$ cat src/rtl/ref_win_ctrl_if.sv
// Reference-window bus: row loading into the bank RAMs and search reads toward the PE array.
// master = controller side, slave = RAM/PE/upstream side.
interface ref_win_ctrl_if #(
  parameter int NUM_BANKS = 32,
  parameter int AW        = 7,
  parameter int PRE_ROWS  = 4
);
  localparam int RRW = $clog2(PRE_ROWS + 1);

  logic                 load_valid;
  logic                 load_ready;
  logic                 step;
  logic [NUM_BANKS-1:0] bank_sel;
  logic [AW-1:0]        wr_addr;
  logic                 rd_en;
  logic [AW-1:0]        rd_addr;
  logic [RRW-1:0]       rd_rows;

  modport master (
    input  load_valid, step,
    output load_ready, bank_sel, wr_addr, rd_en, rd_addr, rd_rows
  );

  modport slave (
    output load_valid, step,
    input  load_ready, bank_sel, wr_addr, rd_en, rd_addr, rd_rows
  );
endinterface

$ cat src/rtl/ref_win_ctrl.sv
// Reference window controller: loads all bank rows group by group, primes the PE array
// with the first PRE_ROWS rows, then steps through the remaining rows on demand.
//
//   state    | meaning
//   ---------+-----------------------------------------------------------
//   S_IDLE   | waiting for i_start, all outputs low
//   S_LOAD   | accepting row beats, one bank group at a time
//   S_PRIME  | reading rows 0..PRE_ROWS-1 back to back
//   S_SEARCH | reading one further row per step request
//   S_DONE   | single-cycle completion pulse
//
// All outputs are registered and computed from the next state, so they line up with the
// state register. The write for the final load beat lands in the first PRIME cycle.
module ref_win_ctrl #(
  parameter int NUM_BANKS = 32,
  parameter int GROUP     = 4,
  parameter int DEPTH     = 96,
  parameter int AW        = 7,
  parameter int PRE_ROWS  = 4
) (
  input  logic           clk,
  input  logic           rst_n,
  input  logic           i_start,
  input  logic           i_abort,
  output logic           o_busy,
  output logic           o_done,
  ref_win_ctrl_if.master bus
);
  localparam int NGRP = NUM_BANKS / GROUP;
  localparam int GW   = (NGRP > 1) ? $clog2(NGRP) : 1;
  localparam int RRW  = $clog2(PRE_ROWS + 1);
  localparam logic [AW-1:0]        LAST_ROW = AW'(DEPTH - 1);
  localparam logic [AW-1:0]        LAST_PRE = AW'(PRE_ROWS - 1);
  localparam logic [GW-1:0]        LAST_GRP = GW'(NGRP - 1);
  localparam logic [NUM_BANKS-1:0] GRP_MASK = ~({NUM_BANKS{1'b1}} << GROUP);

  typedef enum logic [2:0] {S_IDLE, S_LOAD, S_PRIME, S_SEARCH, S_DONE} state_t;

  state_t               r_state, w_state_nxt;
  logic [GW-1:0]        r_grp;
  logic [AW-1:0]        r_row;
  logic [NUM_BANKS-1:0] r_bank_sel, w_bank_sel;
  logic [AW-1:0]        r_wr_addr, w_wr_addr;
  logic                 r_rd_en, w_rd_en;
  logic [AW-1:0]        r_rd_addr, w_rd_addr;
  logic [RRW-1:0]       r_rd_rows, w_rd_rows;
  logic                 r_load_ready, w_load_ready;
  logic                 r_busy, w_busy;
  logic                 r_done, w_done;
  logic                 w_accept;
  logic                 w_last_beat;

  // abort wins over an otherwise valid beat so nothing is written on the cancel cycle
  assign w_accept    = r_load_ready & bus.load_valid & ~i_abort;
  assign w_last_beat = w_accept && (r_grp == LAST_GRP) && (r_row == LAST_ROW);

  // state register
  always_ff @(posedge clk or negedge rst_n) begin
    if (!rst_n) r_state <= S_IDLE;
    else        r_state <= w_state_nxt;
  end

  // next-state decode; abort overrides every transition
  always_comb begin
    w_state_nxt = r_state;
    case (r_state)
      S_IDLE:   if (i_start) w_state_nxt = S_LOAD;
      S_LOAD:   if (w_last_beat) w_state_nxt = S_PRIME;
      S_PRIME:  if (r_rd_addr == LAST_PRE) w_state_nxt = (PRE_ROWS == DEPTH) ? S_DONE : S_SEARCH;
      S_SEARCH: if (r_rd_en && (r_rd_addr == LAST_ROW)) w_state_nxt = S_DONE;
      S_DONE:   w_state_nxt = S_IDLE;
      default:  w_state_nxt = S_IDLE;
    endcase
    if (i_abort) w_state_nxt = S_IDLE;
  end

  // next output values, derived from the state being entered
  always_comb begin
    w_bank_sel   = '0;
    w_wr_addr    = r_wr_addr;
    w_rd_en      = 1'b0;
    w_rd_addr    = r_rd_addr;
    w_rd_rows    = '0;
    w_load_ready = (w_state_nxt == S_LOAD);
    w_busy       = (w_state_nxt != S_IDLE);
    w_done       = (w_state_nxt == S_DONE);
    if (w_accept) begin
      w_bank_sel = GRP_MASK << (GROUP * int'(r_grp));
      w_wr_addr  = r_row;
    end
    case (w_state_nxt)
      S_IDLE: begin
        w_wr_addr = '0;
        w_rd_addr = '0;
      end
      S_PRIME: begin
        w_rd_en   = 1'b1;
        w_rd_rows = RRW'(PRE_ROWS);
        w_rd_addr = (r_state == S_PRIME) ? r_rd_addr + 1'b1 : '0;
      end
      S_SEARCH: begin
        w_rd_rows = RRW'(1);
        if ((r_state == S_SEARCH) && bus.step) begin
          w_rd_en   = 1'b1;
          w_rd_addr = r_rd_addr + 1'b1;
        end
      end
      default: ;
    endcase
  end

  // output registers and the group/row load counters
  always_ff @(posedge clk or negedge rst_n) begin
    if (!rst_n) begin
      r_grp        <= '0;
      r_row        <= '0;
      r_bank_sel   <= '0;
      r_wr_addr    <= '0;
      r_rd_en      <= 1'b0;
      r_rd_addr    <= '0;
      r_rd_rows    <= '0;
      r_load_ready <= 1'b0;
      r_busy       <= 1'b0;
      r_done       <= 1'b0;
    end else begin
      r_bank_sel   <= w_bank_sel;
      r_wr_addr    <= w_wr_addr;
      r_rd_en      <= w_rd_en;
      r_rd_addr    <= w_rd_addr;
      r_rd_rows    <= w_rd_rows;
      r_load_ready <= w_load_ready;
      r_busy       <= w_busy;
      r_done       <= w_done;
      if (w_state_nxt == S_IDLE) begin
        r_grp <= '0;
        r_row <= '0;
      end else if (w_accept) begin
        if (r_row == LAST_ROW) begin
          r_row <= '0;
          r_grp <= (r_grp == LAST_GRP) ? '0 : r_grp + 1'b1;
        end else begin
          r_row <= r_row + 1'b1;
        end
      end
    end
  end

  assign bus.load_ready = r_load_ready;
  assign bus.bank_sel   = r_bank_sel;
  assign bus.wr_addr    = r_wr_addr;
  assign bus.rd_en      = r_rd_en;
  assign bus.rd_addr    = r_rd_addr;
  assign bus.rd_rows    = r_rd_rows;
  assign o_busy         = r_busy;
  assign o_done         = r_done;
endmodule

$ cat src/flat_wrapper.sv
// flat-port wrapper written by rule: the top's interface ports become plain ports
module ref_win_ctrl_flat 
#(
  parameter int NUM_BANKS = 32,
  parameter int GROUP     = 4,
  parameter int DEPTH     = 96,
  parameter int AW        = 7,
  parameter int PRE_ROWS  = 4
)
  (clk, rst_n, i_start, i_abort, o_busy, o_done, bus_load_valid, bus_step, bus_load_ready, bus_bank_sel, bus_wr_addr, bus_rd_en, bus_rd_addr, bus_rd_rows);
  ref_win_ctrl_if #(.NUM_BANKS(NUM_BANKS), .AW(AW), .PRE_ROWS(PRE_ROWS)) bus_i ();
  input  logic clk;
  input  logic rst_n;
  input  logic i_start;
  input  logic i_abort;
  output logic o_busy;
  output logic o_done;
  input wire logic [$bits(bus_i.load_valid)-1:0] bus_load_valid;
  input wire logic [$bits(bus_i.step)-1:0] bus_step;
  output wire logic [$bits(bus_i.load_ready)-1:0] bus_load_ready;
  output wire logic [$bits(bus_i.bank_sel)-1:0] bus_bank_sel;
  output wire logic [$bits(bus_i.wr_addr)-1:0] bus_wr_addr;
  output wire logic [$bits(bus_i.rd_en)-1:0] bus_rd_en;
  output wire logic [$bits(bus_i.rd_addr)-1:0] bus_rd_addr;
  output wire logic [$bits(bus_i.rd_rows)-1:0] bus_rd_rows;
  assign bus_i.load_valid = bus_load_valid;
  assign bus_i.step = bus_step;
  assign bus_load_ready = bus_i.load_ready;
  assign bus_bank_sel = bus_i.bank_sel;
  assign bus_wr_addr = bus_i.wr_addr;
  assign bus_rd_en = bus_i.rd_en;
  assign bus_rd_addr = bus_i.rd_addr;
  assign bus_rd_rows = bus_i.rd_rows;
  ref_win_ctrl #(.NUM_BANKS(NUM_BANKS), .GROUP(GROUP), .DEPTH(DEPTH), .AW(AW), .PRE_ROWS(PRE_ROWS)) u_core (.clk(clk), .rst_n(rst_n), .i_start(i_start), .i_abort(i_abort), .o_busy(o_busy), .o_done(o_done), .bus(bus_i));
endmodule
$ cat config.mk
export PLATFORM = ihp-sg13g2
export DESIGN_NAME = ref_win_ctrl_flat
export DESIGN_NICKNAME = d
export VERILOG_FILES = /design/src/rtl/ref_win_ctrl_if.sv /design/src/rtl/ref_win_ctrl.sv /design/src/flat_wrapper.sv
export SDC_FILE = /design/constraint.sdc
export NUM_CORES = 1
export LEC_CHECK = 0
export ABC_AREA = 1
export ABC_CLOCK_PERIOD_IN_PS = 2100
export BUFFER_PORTS_ARGS = -buffer_cell sg13g2_buf_1
export CORE_MARGIN = 22
export CORE_UTILIZATION = 58
export CTS_BUF_LIST = sg13g2_buf_4
export DETAILED_ROUTE_END_ITERATION = 12
export PLACE_DENSITY_LB_ADDON = 0.12
export SYNTH_ARGS = -nofsm -noshare
export SYNTH_HDL_FRONTEND = slang
export SYNTH_SLANG_ARGS = --single-unit
$ cat constraint.sdc
create_clock -name clk -period 2.1 [get_ports clk]
set_input_delay 0.105 -clock clk [delete_from_list [all_inputs] [get_ports clk]]
set_output_delay 0.105 -clock clk [all_outputs]
set_load 0.01 [all_outputs]
==> load_flow_metrics.sql <==
INSERT INTO impl_metrics (metric_group, metric, value, unit) VALUES
('worst_setup_path', 'crit_path_most_repeated_cell', 'sg13g2_nand2_2', ''),
('layout', 'antennaDiodeCount', '0', ''),
('die', 'dieHeight', '122.7', 'µm'),
('drt', 'post_drt_wl_per_cell', '21.66', 'µm'),
('sta', 'period_share', '0.8542', ''),
('sta', 'timing.max_slew.rel_slack', '0.8736', ''),
('drt', 'routedLengthmetal2', '3200', 'µm'),
('power_and_ir_drop', 'intPower', '1216', 'µW'),
('die', 'die-area', '15050', 'µm²'),
('worst_setup_path', 'criticalPathCategory', 'flop to flop', ''),
('clock_tree', 'htreeDepth', '3', ''),
('power_and_ir_drop', 'power.share.switching', '0.1443', ''),
('sta', 'fmaxAchievable', '557.5', 'MHz'),
('clock_tree', 'tritoncts', 'built', ''),
('drt', 'num_vias', '1520', ''),
('layout', 'area_growth', '11.02', '%'),
('clock_tree', 'post_cts_resized', '0', ''),
('sta', 'fanout_violations', '0', ''),
('die', 'tap-cell-count', '0', ''),
('yosys', 'yosysMostFrequentCell', 'sg13g2_dfrbpq_1', ''),
('die', 'floorplan.initialDensity', '0.6067', ''),
('status', 'run_status', 'finished, final reports clean', ''),
('yosys', 'synthDistinctLibCells', '23', ''),
('job', 'drv.max_cap_violation_count', '0', ''),
('yosys', 'netlist.area_leader.share', '0.5460', ''),
('sta', 'unrepaired_setup_endpoints_after_global_routing', 'false', ''),
('clock_tree', 'hold_buffers', '0', ''),
('sta', 'report.final.slew_viol_count', '0', ''),
('sta', 'finClkSkew', '0.006135', 'ns'),
('sta', 'worst_slew_pin_slew', '0.3171', 'ns'),
('global_routing', 'number_of_antenna_violations_at_the_first_check_in_global_routing', '0', ''),
('yosys', 'post_synth_instance_area', '3589', 'µm²'),
('clock_tree', 'cts-buffers-inserted', '9', ''),
('power_and_ir_drop', 'power_switching', '205.2', 'µW'),
('layout', 'post-route-util', '0.6736', ''),
('global_routing', 'grt_start_max_net_pins', '9', ''),
('yosys', 'synth_fp_nets', '238', ''),
('yosys', 'gate_count_post_synth', '232', ''),
('drt', 'vias_per_cell', '5.409', ''),
('placed_design', 'gp_routability_congestion', '0.5857', ''),
('die', 'core.rowCount', '20', ''),
('drt', 'antenna_left', '0', ''),
('yosys', 'syn_area_per_cell', '15.47', 'µm²'),
('sta', 'setup_viol_count_final', '0', ''),
('worst_setup_path', 'slowest_delay', '0.24', 'ns'),
('worst_setup_path', 'timing.critical_path.fanout_max', '8', ''),
('worst_setup_path', 'critical_path.cell_chain', 'nand2_2 -> nor2_2 -> nand2_1 -> nor2_2 -> a21oi_1 -> nor2_1 -> nand2_2 -> nand2_2 -> nand3_1 -> nand2_2 -> buf_1 -> nand2_1 -> o21ai_1', ''),
('global_routing', 'via_count_of_the_first_global_routing_pass', '1585', ''),
('worst_setup_path', 'critical_path.slowest_cell', 'sg13g2_dfrbpq_1', ''),
('clock_tree', 'clockRootBuffer', 'sg13g2_buf_4', ''),
('placed_design', 'detailed_place_hpwl', '4957', 'µm'),
('die', 'floorplan.die.width', '122.7', 'µm'),
('clock_tree', 'clk_pin_slew', '0.04', 'ns'),
('sta', 'setup_total_negative_slack', '0', 'ns'),
('worst_setup_path', 'critPathRequiredTime', '2.19', 'ns'),
('drt', 'highest-signal-layer', 'Metal4', ''),
('worst_setup_path', 'critical_path_arrival', '1.88', 'ns'),
('yosys', 'synth-warning-count', '1', ''),
('sta', 'layout_min_cycle_time', '1.794', 'ns'),
('die', 'placeableCoreArea', '5915', 'µm²'),
('power_and_ir_drop', 'lkg_pwr', '0.1362', 'µW'),
('yosys', 'synth_sequential_area_ratio', '0.5460', ''),
('yosys', 'synth_top_cell_by_area', 'sg13g2_dfrbpq_1', ''),
('yosys', 'synth_top_cells_by_count', '40 x sg13g2_dfrbpq_1, 31 x sg13g2_nand2_1, 26 x sg13g2_buf_1, 25 x sg13g2_inv_1, 22 x sg13g2_nor2_1', ''),
('drt', 'firstDrtPassIters', '4', ''),
('power_and_ir_drop', 'power.density_cell_area', '356.8', 'nW/µm²'),
('power_and_ir_drop', 'power_frac_comb', '0.046', ''),
('power_and_ir_drop', 'power_frac_clock', '0.218', ''),
('die', 'floorplan.io_pins', '59', ''),
('drt', 'routed_wl', '6087', 'µm'),
('global_routing', 'global_route.overflow_total', '0', '');
==> worst paths after layout <==
| path | startpoint | endpoint | slack, ns | depth (start not counted) |
|---|---|---|---|---|
| worst max-delay path | u_core.bus.rd_addr[0] | u_core.bus.rd_addr[1] | 0.31 | 13 |
| worst min-delay path | i_abort | u_core.r_state[1] | 0.05 | 2 |
| worst max register to register | u_core.bus.rd_addr[0] | u_core.bus.rd_addr[1] | 0.31 | 13 |
| worst min register to register | u_core.bus.wr_addr[1] | u_core.bus.wr_addr[1] | 0.30 | 2 |
| max in group asynchronous | rst_n | u_core.bus.rd_en | 1.35 | 3 |
| min in group asynchronous | rst_n | u_core.bus.wr_addr[0] | 0.18 | 1 |
==> stage by stage <==
stage | std cells | instance area (µm²) | worst slack [ns]
after floorplan | 232 | 3589 | 0.6933
after global placement | 272 | 3854 | 0.4436
after detailed placement | 272 | 3854 | 0.3281
after CTS | 281 | 3984 | 0.3065
after global routing | 281 | 3984 | 0.08986
final | 281 | 3984 | 0.3062
==> cell families (layout without fill, tap and decap cells) <==
logic type	count (synthesis)	in the layout	share of synthesized area
buffers and inverters	57	106	0.1097
other	1	1	0.002022
xor gates and xnor gates	9	9	0.03640
AOI/OAI and AO/OA	24	24	0.06218
and+or+nand+nor	101	101	0.2437
DFF	40	40	0.5460
==> area by class of cell <==
type	instances	area (µm²)
clock buffer	9	130.6
sequential	40	1960
tie	1	7.258
timing repair buffer	71	515.3
multi-input combinational	134	1228
inverter	26	143.3
fill	307	1931
==> registers in the layout, indices dropped and copies added, names as in the netlist, 2 cells and up <==
| signal | flops |
|---|---|
| u_core.bus.bank_sel | 8 |
| u_core.bus.rd_addr | 7 |
| u_core.bus.rd_rows | 2 |
| u_core.bus.wr_addr | 7 |
| u_core.r_grp | 3 |
| u_core.r_row | 7 |
| u_core.r_state | 2 |
==> placed cells by master (no fill, tap or decap) <==
cell	instances
sg13g2_o21ai_1	17
sg13g2_a21oi_2	1
sg13g2_nand4_1	2
sg13g2_nand2_1	31
sg13g2_nor2_2	2
sg13g2_nand3_1	11
sg13g2_nor2_1	22
sg13g2_inv_2	1
sg13g2_dfrbpq_1	40
sg13g2_nor2b_1	4
sg13g2_nor3_1	12
sg13g2_tielo	1
sg13g2_nor3_2	2
sg13g2_nor2b_2	1
sg13g2_inv_1	25
sg13g2_nand2_2	8
sg13g2_and3_1	2
sg13g2_nor4_1	4
sg13g2_a21oi_1	6
sg13g2_buf_4	9
sg13g2_buf_1	71
sg13g2_xnor2_1	9
==> power by group through the flow <==
stage	logic [µW]	registers [µW]	clock network, µW
floorplan	41.6	1060	0
global placement	63.9	1060	0
detailed placement	65.1	1060	0
CTS	65.5	1050	319
global route	73.2	1050	347
finish	65.0	1050	310
==> per-layer routing <==
metal	GRT usage	vias up
Metal1	-	845
Metal2	0.1443	661
Metal3	0.09442	14
Metal4	0	0
Metal5	0	-
==> worst max-delay path: cells and delay by family (launching register included) <==
family	cells	cell delay [ns]
flip-flops	1	0.24
buffers and inverters	1	0.20
AND/OR/NAND/NOR	10	1.06
AO/OA/AOI/OAI	2	0.16
No activity file was read; power rests on OpenSTA's default activity.
